[src/rtl/eviction_plru_if.sv]
// Bus bundle between the PLRU replacement unit and the lookup stage and cache controller.
interface eviction_plru_if #(
  parameter int NUM_WAYS = 4
);
  logic                lookupValid;
  logic                hit;
  logic                miss;
  logic [NUM_WAYS-1:0] hitWay;
  logic                victimReq;
  logic                victimValid;
  logic [NUM_WAYS-1:0] victimWay;
  logic                fillDone;
  logic                invalidate;
  logic [NUM_WAYS-1:0] invalidateWay;
  logic                allValid;
  logic                protocolError;

  modport master (
    output lookupValid, hit, miss, hitWay, victimReq, fillDone, invalidate, invalidateWay,
    input  victimValid, victimWay, allValid, protocolError
  );

  modport slave (
    input  lookupValid, hit, miss, hitWay, victimReq, fillDone, invalidate, invalidateWay,
    output victimValid, victimWay, allValid, protocolError
  );
endinterface

[src/rtl/eviction_plru.sv]
// Tree pseudo-LRU victim selection with per-way valid bits for a fully associative cache.
// Handshake: victimReq is taken only in IDLE; victimWay/victimValid then hold until fillDone closes the HOLD.
module eviction_plru #(
  parameter int NUM_WAYS = 4
) (
  input logic            clk,
  input logic            rst,
  eviction_plru_if.slave bus
);
  localparam int TREE_BITS = NUM_WAYS - 1;
  localparam int IDX_W     = $clog2(NUM_WAYS);

  typedef enum logic {IDLE, HOLD} state_t;

  state_t              state_q, state_n;
  logic [TREE_BITS-1:0] tree_q, tree_n;
  logic [NUM_WAYS-1:0]  valid_q, valid_n;
  logic [NUM_WAYS-1:0]  victim_q, victim_n;
  logic                 perr_q, perr_n;
  logic                 hit_ok;
  logic                 fill;

  function automatic logic is_onehot(input logic [NUM_WAYS-1:0] x);
    return (x != '0) && ((x & (x - NUM_WAYS'(1))) == '0);
  endfunction

  function automatic logic [IDX_W-1:0] encode(input logic [NUM_WAYS-1:0] x);
    logic [IDX_W-1:0] idx;
    idx = '0;
    for (int i = 0; i < NUM_WAYS; i++)
      if (x[i]) idx = IDX_W'(i);
    return idx;
  endfunction

  // Walking down from the root, each node on the path is pointed at the other half.
  function automatic logic [TREE_BITS-1:0] touch(input logic [TREE_BITS-1:0] t,
                                                 input logic [IDX_W-1:0] w);
    logic [TREE_BITS-1:0] r;
    logic                 b;
    int                   node;
    r    = t;
    node = 0;
    for (int l = 0; l < IDX_W; l++) begin
      b       = w[IDX_W-1-l];
      r[node] = ~b;
      node    = 2 * node + 1 + (b ? 1 : 0);
    end
    return r;
  endfunction

  function automatic logic [IDX_W-1:0] tree_walk(input logic [TREE_BITS-1:0] t);
    logic [IDX_W-1:0] idx;
    logic             b;
    int               node;
    idx  = '0;
    node = 0;
    for (int l = 0; l < IDX_W; l++) begin
      b                = t[node];
      idx[IDX_W-1-l]   = b;
      node             = 2 * node + 1 + (b ? 1 : 0);
    end
    return idx;
  endfunction

  function automatic logic [IDX_W-1:0] first_invalid(input logic [NUM_WAYS-1:0] v);
    logic [IDX_W-1:0] idx;
    idx = '0;
    for (int i = NUM_WAYS - 1; i >= 0; i--)
      if (!v[i]) idx = IDX_W'(i);
    return idx;
  endfunction

  always_comb begin
    state_n  = state_q;
    tree_n   = tree_q;
    valid_n  = valid_q;
    victim_n = victim_q;
    perr_n   = bus.lookupValid && bus.hit && (bus.miss || !is_onehot(bus.hitWay));
    hit_ok   = bus.lookupValid && bus.hit && !bus.miss && is_onehot(bus.hitWay);
    fill     = (state_q == HOLD) && bus.fillDone;

    if (bus.invalidate && is_onehot(bus.invalidateWay))
      valid_n = valid_n & ~bus.invalidateWay;

    // Fill is applied before the hit so the hit owns any shared nodes.
    if (fill) begin
      valid_n = valid_n | victim_q;
      tree_n  = touch(tree_n, encode(victim_q));
    end
    if (hit_ok)
      tree_n = touch(tree_n, encode(bus.hitWay));

    case (state_q)
      IDLE: begin
        if (bus.victimReq) begin
          state_n  = HOLD;
          victim_n = NUM_WAYS'(1) << ((&valid_q) ? tree_walk(tree_q) : first_invalid(valid_q));
        end
      end
      HOLD: begin
        if (bus.fillDone) begin
          state_n  = IDLE;
          victim_n = '0;
        end
      end
      default: state_n = IDLE;
    endcase
  end

  always_ff @(posedge clk or posedge rst) begin
    if (rst) begin
      state_q  <= IDLE;
      tree_q   <= '0;
      valid_q  <= '0;
      victim_q <= '0;
      perr_q   <= 1'b0;
    end else begin
      state_q  <= state_n;
      tree_q   <= tree_n;
      valid_q  <= valid_n;
      victim_q <= victim_n;
      perr_q   <= perr_n;
    end
  end

  assign bus.victimValid   = (state_q == HOLD);
  assign bus.victimWay     = victim_q;
  assign bus.allValid      = &valid_q;
  assign bus.protocolError = perr_q;
endmodule

[src/flat_wrapper.sv]
// flat-port wrapper written by rule: the top's interface ports become plain ports
module eviction_plru_flat 
#(
  parameter int NUM_WAYS = 4
)
  (clk, rst, bus_lookupValid, bus_hit, bus_miss, bus_hitWay, bus_victimReq, bus_fillDone, bus_invalidate, bus_invalidateWay, bus_victimValid, bus_victimWay, bus_allValid, bus_protocolError);
  eviction_plru_if #(.NUM_WAYS(NUM_WAYS)) bus_i ();
  input logic clk;
  input logic rst;
  input wire logic [$bits(bus_i.lookupValid)-1:0] bus_lookupValid;
  input wire logic [$bits(bus_i.hit)-1:0] bus_hit;
  input wire logic [$bits(bus_i.miss)-1:0] bus_miss;
  input wire logic [$bits(bus_i.hitWay)-1:0] bus_hitWay;
  input wire logic [$bits(bus_i.victimReq)-1:0] bus_victimReq;
  input wire logic [$bits(bus_i.fillDone)-1:0] bus_fillDone;
  input wire logic [$bits(bus_i.invalidate)-1:0] bus_invalidate;
  input wire logic [$bits(bus_i.invalidateWay)-1:0] bus_invalidateWay;
  output wire logic [$bits(bus_i.victimValid)-1:0] bus_victimValid;
  output wire logic [$bits(bus_i.victimWay)-1:0] bus_victimWay;
  output wire logic [$bits(bus_i.allValid)-1:0] bus_allValid;
  output wire logic [$bits(bus_i.protocolError)-1:0] bus_protocolError;
  assign bus_i.lookupValid = bus_lookupValid;
  assign bus_i.hit = bus_hit;
  assign bus_i.miss = bus_miss;
  assign bus_i.hitWay = bus_hitWay;
  assign bus_i.victimReq = bus_victimReq;
  assign bus_i.fillDone = bus_fillDone;
  assign bus_i.invalidate = bus_invalidate;
  assign bus_i.invalidateWay = bus_invalidateWay;
  assign bus_victimValid = bus_i.victimValid;
  assign bus_victimWay = bus_i.victimWay;
  assign bus_allValid = bus_i.allValid;
  assign bus_protocolError = bus_i.protocolError;
  eviction_plru #(.NUM_WAYS(NUM_WAYS)) u_core (.clk(clk), .rst(rst), .bus(bus_i));
endmodule
[config.mk]
export PLATFORM = asap7
export DESIGN_NAME = eviction_plru_flat
export DESIGN_NICKNAME = d
export VERILOG_FILES = /design/src/rtl/eviction_plru_if.sv /design/src/rtl/eviction_plru.sv /design/src/flat_wrapper.sv
export SDC_FILE = /design/constraint.sdc
export NUM_CORES = 1
export LEC_CHECK = 0
export ABC_AREA = 1
export BUFFER_PORTS_ARGS = -buffer_cell BUFx2_ASAP7_75t_R
export CAP_MARGIN = 20
export CORE_ASPECT_RATIO = 0.9
export CORE_MARGIN = 0.75
export CORE_UTILIZATION = 53
export CORNER = TC
export CTS_CLUSTER_DIAMETER = 8
export DETAILED_ROUTE_END_ITERATION = 7
export PLACE_DENSITY = 0.91
export SYNTH_ARGS = -nofsm -noshare
export SYNTH_HDL_FRONTEND = slang
export SYNTH_SLANG_ARGS = --single-unit
export TNS_END_PERCENT = 50
[constraint.sdc]
# times in ps, capacitances in fF
create_clock -name clk -period 245 [get_ports clk]
set_clock_uncertainty 15 [all_clocks]
set_input_delay 12.25 -clock clk [delete_from_list [all_inputs] [get_ports clk]]
set_output_delay 12.25 -clock clk [all_outputs]
set_load 10 [all_outputs]
==> metrics.md, run 1 <==
| Metric | Value |
|---|---|
| Final hold violations | 0 |
| Setup tns final | 0 ps |
| CTS Buf Count | 3 |
| Post_cts resized | 0 |
| Synth unique cells | 21 |
| #FFs+latches synth | 13 |
| Clock sink count | 13 |
| Die height | 6.09 um |
| Number of cell rows | 16 |
| Die area | between 40 and 50 sq um |
| DRT Pass-1 Iters | 2 |
| Fmax | 4240 MHz |
| # hold bufs at CTS | 11 |
| DPL Wire Length | 208 um |
| Routed wire length | 252 um |
| Max-cap violations | 0 |
| Post-synth top area share | 0.398 |
| CTS max path bufs | 2 |
| Crit path arrival time | about 210 ps |
| Fill count | 99 |
| RSZ-0062 raised after global routing | no |
| Die Span X | 6.60 um |
| First-pass GRT wire length | 424 um |
| Worst-margin pin slew | 107 ps |
| Leading area contributor after synthesis | DFFASRHQNx1 |
| Syn Inst Count | 90 |
| Max VDD drop | about 8.4 mV |
| Setup Buffers After CTS | 0 |
| Final setup fails | 0 |
| DRC errors left | 0 |
| H-tree levels | 1 |
| CP Cell Sequence | NOR2x1 -> AND2x4 -> BUFx2 |
| 1st-iter DRT viols | 27 |
| Routed wire per std cell | 1.47 um |
| Yosys warns | 1 |
| Global router's overall resource usage | 0.0912 |
| Sequential cell area fraction in the yosys report | 0.398 |
| Slew Limit Fails | 0 |
| DR vias/cell | 5.90 |
| Largest net degree at the start of global routing | 14 |
| Placed cells | 157 |
| Clk Latency, worst-skew pair | approximately 42 ps |
| Fin cells | 172 |
| CTS tree | built |
| DR vias | 1014 |
| CP delay by family, top | flip-flops |
| Ports | 23 |
| Initial Utilization | 0.565 |
| Slew headroom | 0.667 |
| Core area | 21.9 sq um |
| LEAKAGE | 10.8 nW |
| Grt ovf | 0 |
| Max FO, Critical Path | 3 |
| Setup CP Type | reg2out |
| CP Launch Type | register |
| Diode count | 0 |
| Syn avg cell area | 0.138 sq um |
| Layout area overhead | 34.2% |
| Ranking of synthesized cells by area | DFFASRHQNx1, NAND2x1, OAI21x1, INVx1, AND5x1 |
| Min cycle time layout | 236 ps |
| Nets | roughly 160 |
| Post-DRT Antenna Nets | 0 |
| Pwr Density | 20200 mW/mm^2 |
| Mapped cell area | roughly 12 sq um |
| CP max stage cell | DFFASRHQNx1 |
| Final Cycle Share | 0.962 |
| IO buf count | 22 |
| Crit end category | primary output |
| Min-delay worst type | in2reg |
| CP Buf/Inv Count | 1 |
| Worst-path clk slew | 23 ps |
| Worst endpoint required time | 218 ps |
| Vias in the first global route | roughly 1000 |
| Root buf cell | BUFx2 |
| Proportion of layout cells with a drive suffix above 1 | 0.379 |
| Final RePlAce weighted congestion | 0.547 |
| Total Power | 0.337 mW |
| Status | finished, final reports clean |
| Max stage delay on crit path | 75 ps |
==> cell usage in the layout, fill, tap and decap left out <==
cell type    Yosys  layout
BUFx2            0      37
INVx1           17      17
DFFASRHQNx1     13      13
TIEHIx1          1      13
NAND2x1         12      12
OAI21x1          7       7
NOR2x1           6       6
AND5x1           5       5
AO21x1           3       3
NOR2x2           3       3
NAND3x1          3       3
AOI21x1          3       3
OA21x2           3       3
OAI22x1          3       3
AND2x4           2       2
AO21x2           2       2
AND2x2           2       2
INVx2            1       1
INVx4            1       1
XNOR2x1          1       1
NOR3x2           1       1
AOI22x1          1       1
BUFx3            0       1
==> registers in the layout, indices dropped and copies added, names as in the netlist <==
| signal | count |
|---|---|
| u_core.bus.protocolError | 1 |
| u_core.valid_q | 4 |
| u_core.tree_q | 3 |
| u_core.bus.victimValid | 1 |
| u_core.bus.victimWay | 4 |
==> final timing paths <==
path,start,depth (start not counted),end,slack [ps]
setup / recovery,u_core.valid_q[0],3,bus_allValid,9
hold / removal,bus_miss,4,u_core.bus.protocolError,3
setup reg to reg,u_core.bus.victimValid,6,u_core.tree_q[2],20
hold reg to reg,u_core.bus.victimWay[0],1,u_core.valid_q[0],42
max in group asynchronous,rst,4,u_core.valid_q[2],180
min in group asynchronous,rst,4,u_core.tree_q[1],9
==> cells in the mapped netlist <==
library cell	n
XNOR2x1	1
NAND3x1	3
AO21x1	3
NAND2x1	12
OAI22x1	3
AOI21x1	3
AND2x4	2
AOI22x1	1
AND2x2	2
AND5x1	5
INVx1	17
DFFASRHQNx1	13
NOR3x2	1
AO21x2	2
OAI21x1	7
INVx4	1
NOR2x2	3
INVx2	1
NOR2x1	6
OA21x2	3
TIEHIx1	1
==> routing by layer <==
metal	wire length, um	vias to the layer above	global-route usage
M2	87	539	0.191
M7	0	-	0
M1	-	378	-
M4	24	24	0.0268
M5	16	0	0.0552
M3	124	73	0.177
M6	0	0	0
==> cell families (layout without fill, tap and decap cells) <==
group	Yosys count	in the layout	share of synthesized area
AO/OA/AOI/OAI	22	22	0.204
XOR/XNOR	1	1	0.0141
buffers and inverters	19	57	0.0718
flip-flops	13	13	0.398
other	1	13	0.00353
AND/OR/NAND/NOR	34	34	0.309
==> power by group <==
part	switching, mW	total (mW)	internal, mW
registers	0.0281	0.122	0.0942
logic	0.115	0.178	0.0631
clock network	0.0197	0.0363	0.0165
==> stage by stage <==
stage               instance area, sq um  hold WS (ps)  utilization  setup slack (ps)
global placement                    15.5          25.4        0.709              28.4
CTS                                 16.6          1.08        0.759              8.95
floorplan                           12.9          2.86            -              16.5
finish                              16.6          2.71        0.759              9.36
global route                        16.6          1.86        0.759             0.670
detailed placement                  15.5          25.3        0.709              21.6
==> worst min-delay path, delay by kind of cell <==
family	cells	cell delay [ps]
compound gates	2	35
simple gates	1	13
buf+inv	1	16
==> area by class of cell <==
cell class,instances,area (sq um),area share
multi-input combinational,57,6.53,0.393
timing repair buffer,34,2.49,0.150
tie,13,0.569,0.0342
tap,32,0.933,0.0561
clock buffer,4,0.292,0.0175
inverter,19,0.889,0.0535
sequential,13,4.93,0.296
Note: power is estimated with default switching activity, not from simulation.
==> inputs of run 2 (changes only) <==
--- a/config.mk
+++ b/config.mk
@@ -5,16 +5,15 @@
 export SDC_FILE = /design/constraint.sdc
 export NUM_CORES = 1
 export LEC_CHECK = 0
-export ABC_AREA = 1
 export BUFFER_PORTS_ARGS = -buffer_cell BUFx2_ASAP7_75t_R
 export CAP_MARGIN = 20
 export CORE_ASPECT_RATIO = 0.9
 export CORE_MARGIN = 0.75
-export CORE_UTILIZATION = 53
+export CORE_UTILIZATION = 52
 export CORNER = TC
 export CTS_CLUSTER_DIAMETER = 8
 export DETAILED_ROUTE_END_ITERATION = 7
-export PLACE_DENSITY = 0.91
+export PLACE_DENSITY = 0.9
 export SYNTH_ARGS = -nofsm -noshare
 export SYNTH_HDL_FRONTEND = slang
 export SYNTH_SLANG_ARGS = --single-unit
==> metrics.md, run 2 <==
| Metric | Value |
|---|---|
| Clock sink count | 13 (unchanged) |
| Worst-margin pin slew | 109 ps (+2.79 ps) |
| GR Util M4 | 0.0199 (-0.00686) |
| Routed wire per std cell | 1.36 um (-7.4%) |
| Flop pwr share | 0.362 (about the same) |
| Crit path arrival time | 207 ps (about the same) |
| FFs w/ async S/R, synth | 1.00 (unchanged) |
| Final RePlAce weighted congestion | 0.537 (-1.8%) |
| Cell-internal power | 0.176 mW (+1.4%) |
| Switching fraction of total power | 0.438 (-0.0454) |
| Post-DRT Antenna Nets | 0 (unchanged) |
| Most numerous cell in the Yosys netlist | INVx1 |
| Compound-Gate Fraction of Synth Area | 0.222 (+0.0185) |
| Gr busiest metal | M2 |
| XOR/XNOR Fraction of Synth Area | 0.0156 (+0.00147) |
| Clk Latency, worst-skew pair | 42 ps (about the same) |
| DRC errors left | 0 (unchanged) |
| DR vias | 1017 (+0.30%) |
| Root buf cell | BUFx2 |
| Slew Limit Fails | 0 (unchanged) |
| LEAKAGE | 10.1 nW (-6.7%) |
| #FFs+latches synth | 13 (unchanged) |
| Syn Inst Count | 83 (-7.8%) |
| Number of cell rows | 16 (unchanged) |
| Routed wire length | 228 um (-9.5%) |
| 1st-iter DRT viols | 9 (-67%) |
| Sequential cell area fraction in the yosys report | 0.439 (+0.0413) |
| Pwr Density | 19900 mW/mm^2 (-1.8%) |
| Simple logic cell fraction of the synthesized area | 0.244 (-0.0653) |
| Diode count | 0 (unchanged) |
| Largest net degree at the start of global routing | 14 (unchanged) |
| Comb pwr share | 0.524 (-0.005) |
| Area occupied by multi-input gates | 5.47 sq um (-16%) |
| Die Span X | 6.40 um (-3.0%) |
| Max stage delay on crit path | 64 ps (-10 ps) |
| Ports | 23 (unchanged) |
| Switching Power | 0.137 mW (-16%) |
| Commonest non-fill, non-tap cells in the layout | BUFx2, INVx1, DFFASRHQNx1, TIEHIx1, AO32x1 |
| CTS Buf Count | 3 (unchanged) |
| Final setup fails | 0 (unchanged) |
| IO buf count | 22 (unchanged) |
| CP Buf/Inv Count | 2 (+1) |
| CTS max path bufs | 2 (unchanged) |
| Mapped cell area | 11.2 sq um (-9.4%) |
| Fmax | 4260 MHz (+0.43%) |
| Commonest non-fill, non-tap cell in the layout | BUFx2 |
| Die area | 37.8 sq um (-5.9%) |
| First-pass GRT wire length | 398 um (-6.1%) |
| Post-synth top area share | 0.439 (+0.0413) |
| Routing usage on M2 | 0.175 (-0.0164) |
| Grt ovf | 0 (unchanged) |
| Global router's overall resource usage | 0.0825 (-0.00866) |
| Most frequent cells after synthesis | INVx1, DFFASRHQNx1, AO32x1 |
| Min cycle time layout | 235 ps (-1.01 ps) |
| Nets | 153 (-2.5%) |
| Max VDD drop | 7.26 mV (-14%) |
| Setup tns final | 0 ps (unchanged) |
| CP delay by family, top | flip-flops |
| Fin cells | 168 (-2.3%) |
| FF/Latch Area | 4.93 sq um (unchanged) |
| Status | finished, final reports clean |
| Die height | 5.91 um (-3.0%) |
| Slew headroom | 0.658 (-0.00871) |
| H-tree levels | 1 (unchanged) |
| Layout area overhead | 40.8% |
| CTS tree | built |
| RSZ-0062 raised after global routing | no |
| Setup CP Type | reg2out |
| Finished Cell Area | 15.8 sq um (-5.0%) |
| Leading area contributor after synthesis | DFFASRHQNx1 |
| CP max stage cell | DFFASRHQNx1 |
| M3 Use GR | 0.164 (-0.0136) |
| Ranking of synthesized cells by area | DFFASRHQNx1, AO32x1, INVx1, OR4x1, NAND2x1 |
| Crit end category | primary output |
| Ys flop type | DFFASRHQNx1 |
| DRT Pass-1 Iters | 2 (unchanged) |
| Clock power share | 0.114 (+0.006) |
| Vias in the first global route | 989 (-1.3%) |
| Core area | 21.0 sq um (-4.3%) |
| Largest family of logic cells by synthesized area | simple AND/OR/NAND/NOR gates |
| Min-delay worst type | in2reg |
| Initial Utilization | 0.535 (-0.0304) |
| Syn avg cell area | 0.135 sq um (-1.8%) |
| CP Cell Sequence | OR2x2 -> OR3x1 -> INVx1 -> BUFx3 |
| Yosys warns | 1 (unchanged) |
| Max-cap violations | 0 (unchanged) |
| Max FO, Critical Path | 3 (unchanged) |
| Fill count | 111 (+12%) |
| DR vias/cell | 6.05 (+2.7%) |
| Proportion of layout cells with a drive suffix above 1 | 0.390 (+0.0111) |
| Final hold violations | 0 (unchanged) |
| CP Launch Type | register |
| DPL Wire Length | 177 um (-15%) |
| Fin util | 0.753 (-0.00587) |
| Placed cells | 150 (-4.5%) |
| Worst endpoint required time | 218 ps (about the same) |
| Worst-path clk slew | 21 ps (-2 ps) |
| Final Cycle Share | 0.958 (-0.00412) |
| Post-synthesis adder-cell area fraction | 0 (unchanged) |
| Synth unique cells | 26 (+24%) |
| Placed Area | 14.4 sq um (-7.0%) |
==> run 2: tightest hold or removal path: stages <==
cell    delay [ps]
BUFx2           15
INVx1            8
OR3x1           26
OA21x2          17
==> run 2: final timing paths <==
| check | startpoint | endpoint | slack, ps | cells past startpoint |
|---|---|---|---|---|
| worst min-delay path | bus_hitWay[1] | u_core.tree_q[1] | 6 | 4 |
| max in group asynchronous | rst | u_core.bus.protocolError | 178 | 4 |
| worst max register to register | u_core.bus.victimValid | u_core.tree_q[2] | 14 | 6 |
| worst min register to register | u_core.bus.victimWay[0] | u_core.valid_q[0] | 45 | 1 |
| min in group asynchronous | rst | u_core.valid_q[1] | 10 | 4 |
| worst max-delay path | u_core.valid_q[0] | bus_allValid | 10 | 4 |
==> run 2: layer usage <==
layer	routed length, um	vias to the layer above
M1	-	393
M2	79	538
M3	116	64
M4	20	22
M5	12	0
M6	0	0
M7	0	-
==> run 2: power groups by stage <==
stage	clock network, mW	registers [mW]	logic, mW
finish	0.0358	0.113	0.164
global route	0.0388	0.115	0.171
CTS	0.0365	0.113	0.163
detailed placement	0	0.118	0.146
global placement	0	0.118	0.145
floorplan	0	0.116	0.118
==> run 2: metrics by stage <==
step	total power, mW	setup slack, ps	hold slack (ps)
finish	0.314	10.4	6.42
global placement	0.263	30.5	20.3
global route	0.325	1.41	4.71
floorplan	0.233	5.75	-6.11
CTS	0.312	3.63	4.23
detailed placement	0.264	28.2	20.7
==> run 2: area by class of cell <==
type                       instances  area share
multi-input combinational         50       0.346
sequential                        13       0.312
timing repair buffer              37       0.174
tap                               32      0.0590
inverter                          19      0.0544
tie                               13      0.0360
clock buffer                       4      0.0185
==> run 2: what timing repair did <==
item,CTS,global route
gates cloned,0,0
resized for setup,0,1
setup buffers,2,0
pin swaps,0,0
endpoints found under the hold margin,24,0
hold buffers,12,0
endpoints found under the setup margin,1,1
==> run 2: cell families (layout without fill, tap and decap cells) <==
| family | count (synthesis) | count (layout) |
|---|---|---|
| AND/OR/NAND/NOR | 28 | 28 |
| flip-flops | 13 | 13 |
| buffers and inverters | 19 | 60 |
| other | 1 | 13 |
| AO/OA/AOI/OAI | 21 | 21 |
| XOR/XNOR | 1 | 1 |
==> inputs of run 3 (changes only) <==
--- a/config.mk
+++ b/config.mk
@@ -5,15 +5,15 @@
 export SDC_FILE = /design/constraint.sdc
 export NUM_CORES = 1
 export LEC_CHECK = 0
-export BUFFER_PORTS_ARGS = -buffer_cell BUFx2_ASAP7_75t_R
 export CAP_MARGIN = 20
 export CORE_ASPECT_RATIO = 0.9
 export CORE_MARGIN = 0.75
-export CORE_UTILIZATION = 52
+export CORE_UTILIZATION = 60
 export CORNER = TC
 export CTS_CLUSTER_DIAMETER = 8
 export DETAILED_ROUTE_END_ITERATION = 7
-export PLACE_DENSITY = 0.9
+export DONT_BUFFER_PORTS = 1
+export PLACE_DENSITY = 0.89
 export SYNTH_ARGS = -nofsm -noshare
 export SYNTH_HDL_FRONTEND = slang
 export SYNTH_SLANG_ARGS = --single-unit
==> metrics.md, run 3 (synthesized netlist as in run 2, its figures left out) <==
| Metric | Value |
|---|---|
| Status | finished, final reports clean |
| Die Span X | 6.06 um (-5.3%) |
| Crit end category | primary output |
| Root buf cell | BUFx2 |
| Pwr Density | 20900 mW/mm^2 (+5.4%) |
| Fill count | 49 (-56%) |
| DRC errors left | 0 (unchanged) |
| Largest net degree at the start of global routing | 14 (unchanged) |
| Max FO, Critical Path | 4 (+1) |
| Global router's overall resource usage | 0.122 (+0.0395) |
| Slew headroom | 0.701 (+0.0430) |
| Min cycle time layout | 240 ps (+5.49 ps) |
| Proportion of layout cells with a drive suffix above 1 | 0.401 (+0.0118) |
| DPL Wire Length | 177 um (about the same) |
| Setup CP Type | reg2out |
| Die area | 33.9 sq um (-10%) |
| Clock power share | 0.116 (+0.002) |
| Fin util | 0.924 (+0.172) |
| DRT Pass-1 Iters | 2 (unchanged) |
| Vias in the first global route | 1095 (+11%) |
| FF/Latch Area | 4.93 sq um (unchanged) |
| First-pass GRT wire length | 487 um (+22%) |
| Core area | 17.1 sq um (-18%) |
| Initial Utilization | 0.655 (+0.120) |
| Clock sink count | 13 (unchanged) |
| CTS tree | built |
| Nets | 154 (+0.65%) |
| Total Power | 0.332 mW (+5.7%) |
| Switching fraction of total power | 0.448 (+0.00979) |
| Slew Limit Fails | 0 (unchanged) |
| Max VDD drop | 7.80 mV (+7.5%) |
| Cell-internal power | 0.183 mW (+3.9%) |
| Final Cycle Share | 0.980 (+0.0224) |
| Commonest non-fill, non-tap cells in the layout | BUFx2, INVx1, DFFASRHQNx1, TIEHIx1 |
| Setup tns final | 0 ps (unchanged) |
| H-tree levels | 1 (unchanged) |
| Diode count | 0 (unchanged) |
| Routed wire per std cell | 1.95 um (+44%) |
| Flop pwr share | 0.358 (-0.004) |
| CTS Buf Count | 3 (unchanged) |
| Worst-path clk slew | 27 ps (+6 ps) |
| Die height | 5.60 um (-5.1%) |
| Grt ovf | 0 (unchanged) |
| Switching Power | 0.149 mW (+8.1%) |
| Clk Latency, worst-skew pair | 43 ps (about the same) |
| Final hold violations | 0 (unchanged) |
| CP Launch Type | register |
| LEAKAGE | 10.7 nW (+5.7%) |
| Post-DRT Antenna Nets | 0 (unchanged) |
| Crit path arrival time | 213 ps (+5 ps) |
| Comb pwr share | 0.527 (+0.003) |
| Final RePlAce weighted congestion | 0.516 (-3.8%) |
| Max-cap violations | 0 (unchanged) |
| Number of cell rows | 14 (-2) |
| CTS max path bufs | 2 (unchanged) |
| 1st-iter DRT viols | 22 (+13) |
| Layout area overhead | 41.2% |
| Ports | 23 (unchanged) |
| Min-delay worst type | in2reg |
| Routed wire length | 322 um (+41%) |
| DR vias | 1181 (+16%) |
| Commonest non-fill, non-tap cell in the layout | BUFx2 |
| IO buf count | 0 (-100%) |
| DR vias/cell | 7.16 (+18%) |
| RSZ-0062 raised after global routing | no |
| Worst endpoint required time | 218 ps (about the same) |
| Fmax | 4160 MHz (-2.3%) |
| Worst-margin pin slew | 95.6 ps (-13.8 ps) |
| Area occupied by multi-input gates | 5.47 sq um (unchanged) |
| Final setup fails | 0 (unchanged) |
## run 3: cell count changes in the layout (fill, tap and decap cells not counted)
cell | previous run | this run
BUFx3 | 4 | 8
INVx1 | 18 | 17
BUFx2 | 37 | 34
INVx3 | 1 | 2
## run 3: timing repair
action | in CTS | in global routing
pin swaps | 0 | 1
setup buffers | 0 | 2
hold buffers | 30 | 0
endpoints found under the setup margin | 1 | 1
resized for setup | 1 | 1
endpoints found under the hold margin | 26 | 0
## run 3: final cells by class
class / count / area share
tie: 13 / 0.0359
multi-input combinational: 50 / 0.345
clock buffer: 4 / 0.0184
tap: 28 / 0.0515
timing repair buffer: 38 / 0.182
inverter: 19 / 0.0561
sequential: 13 / 0.311
## run 3: metrics by stage
| stage | cells | hold slack (ps) | setup WS, ps | instance area [sq um] |
|---|---|---|---|---|
| after global placement | 129 | -5.05 | 35.3 | 13.2 |
| after detailed placement | 129 | -4.98 | 34.0 | 13.2 |
| after global routing | 165 | 3.91 | 0.0521 | 15.8 |
| final | 165 | 3.59 | 4.88 | 15.8 |
| after floorplan | 95 | -6.11 | 5.75 | 11.8 |
| after CTS | 163 | 1.62 | 1.19 | 15.7 |
## run 3: routing by layer
| metal | routed length [um] | vias to the layer above | part of all wire | GRT usage |
|---|---|---|---|---|
| M7 | 0 | - | 0 | 0 |
| M2 | 88 | 600 | 0.27 | 0.256 |
| M3 | 157 | 154 | 0.49 | 0.259 |
| M4 | 55 | 33 | 0.17 | 0.0378 |
| M6 | 0 | 0 | 0 | 0 |
| M1 | - | 394 | - | - |
| M5 | 21 | 0 | 0.065 | 0.0437 |
## run 3: final timing paths
check,start,slack [ps],cells past startpoint,endpoint
worst min-delay path,bus_hitWay[1],4,4,u_core.tree_q[1]
worst max-delay path,u_core.valid_q[0],5,3,bus_allValid
worst max register to register,u_core.bus.victimValid,13,6,u_core.tree_q[2]
max in group asynchronous,rst,183,5,u_core.valid_q[1]
worst min register to register,u_core.bus.victimWay[0],63,2,u_core.valid_q[0]
min in group asynchronous,rst,11,5,u_core.tree_q[2]
## run 3: worst max-delay path, cell delays in order (launching register included)
cell and delay [ps]:
DFFASRHQNx1 75, OR2x2 36, OR3x1 36, INVx3 23
## run 3: power groups by stage
stage / registers (mW) / logic [mW] / clock network, mW
global route: 0.119 / 0.179 / 0.0398
CTS: 0.117 / 0.160 / 0.0371
floorplan: 0.116 / 0.118 / 0
finish: 0.119 / 0.175 / 0.0384
detailed placement: 0.119 / 0.141 / 0
global placement: 0.118 / 0.140 / 0
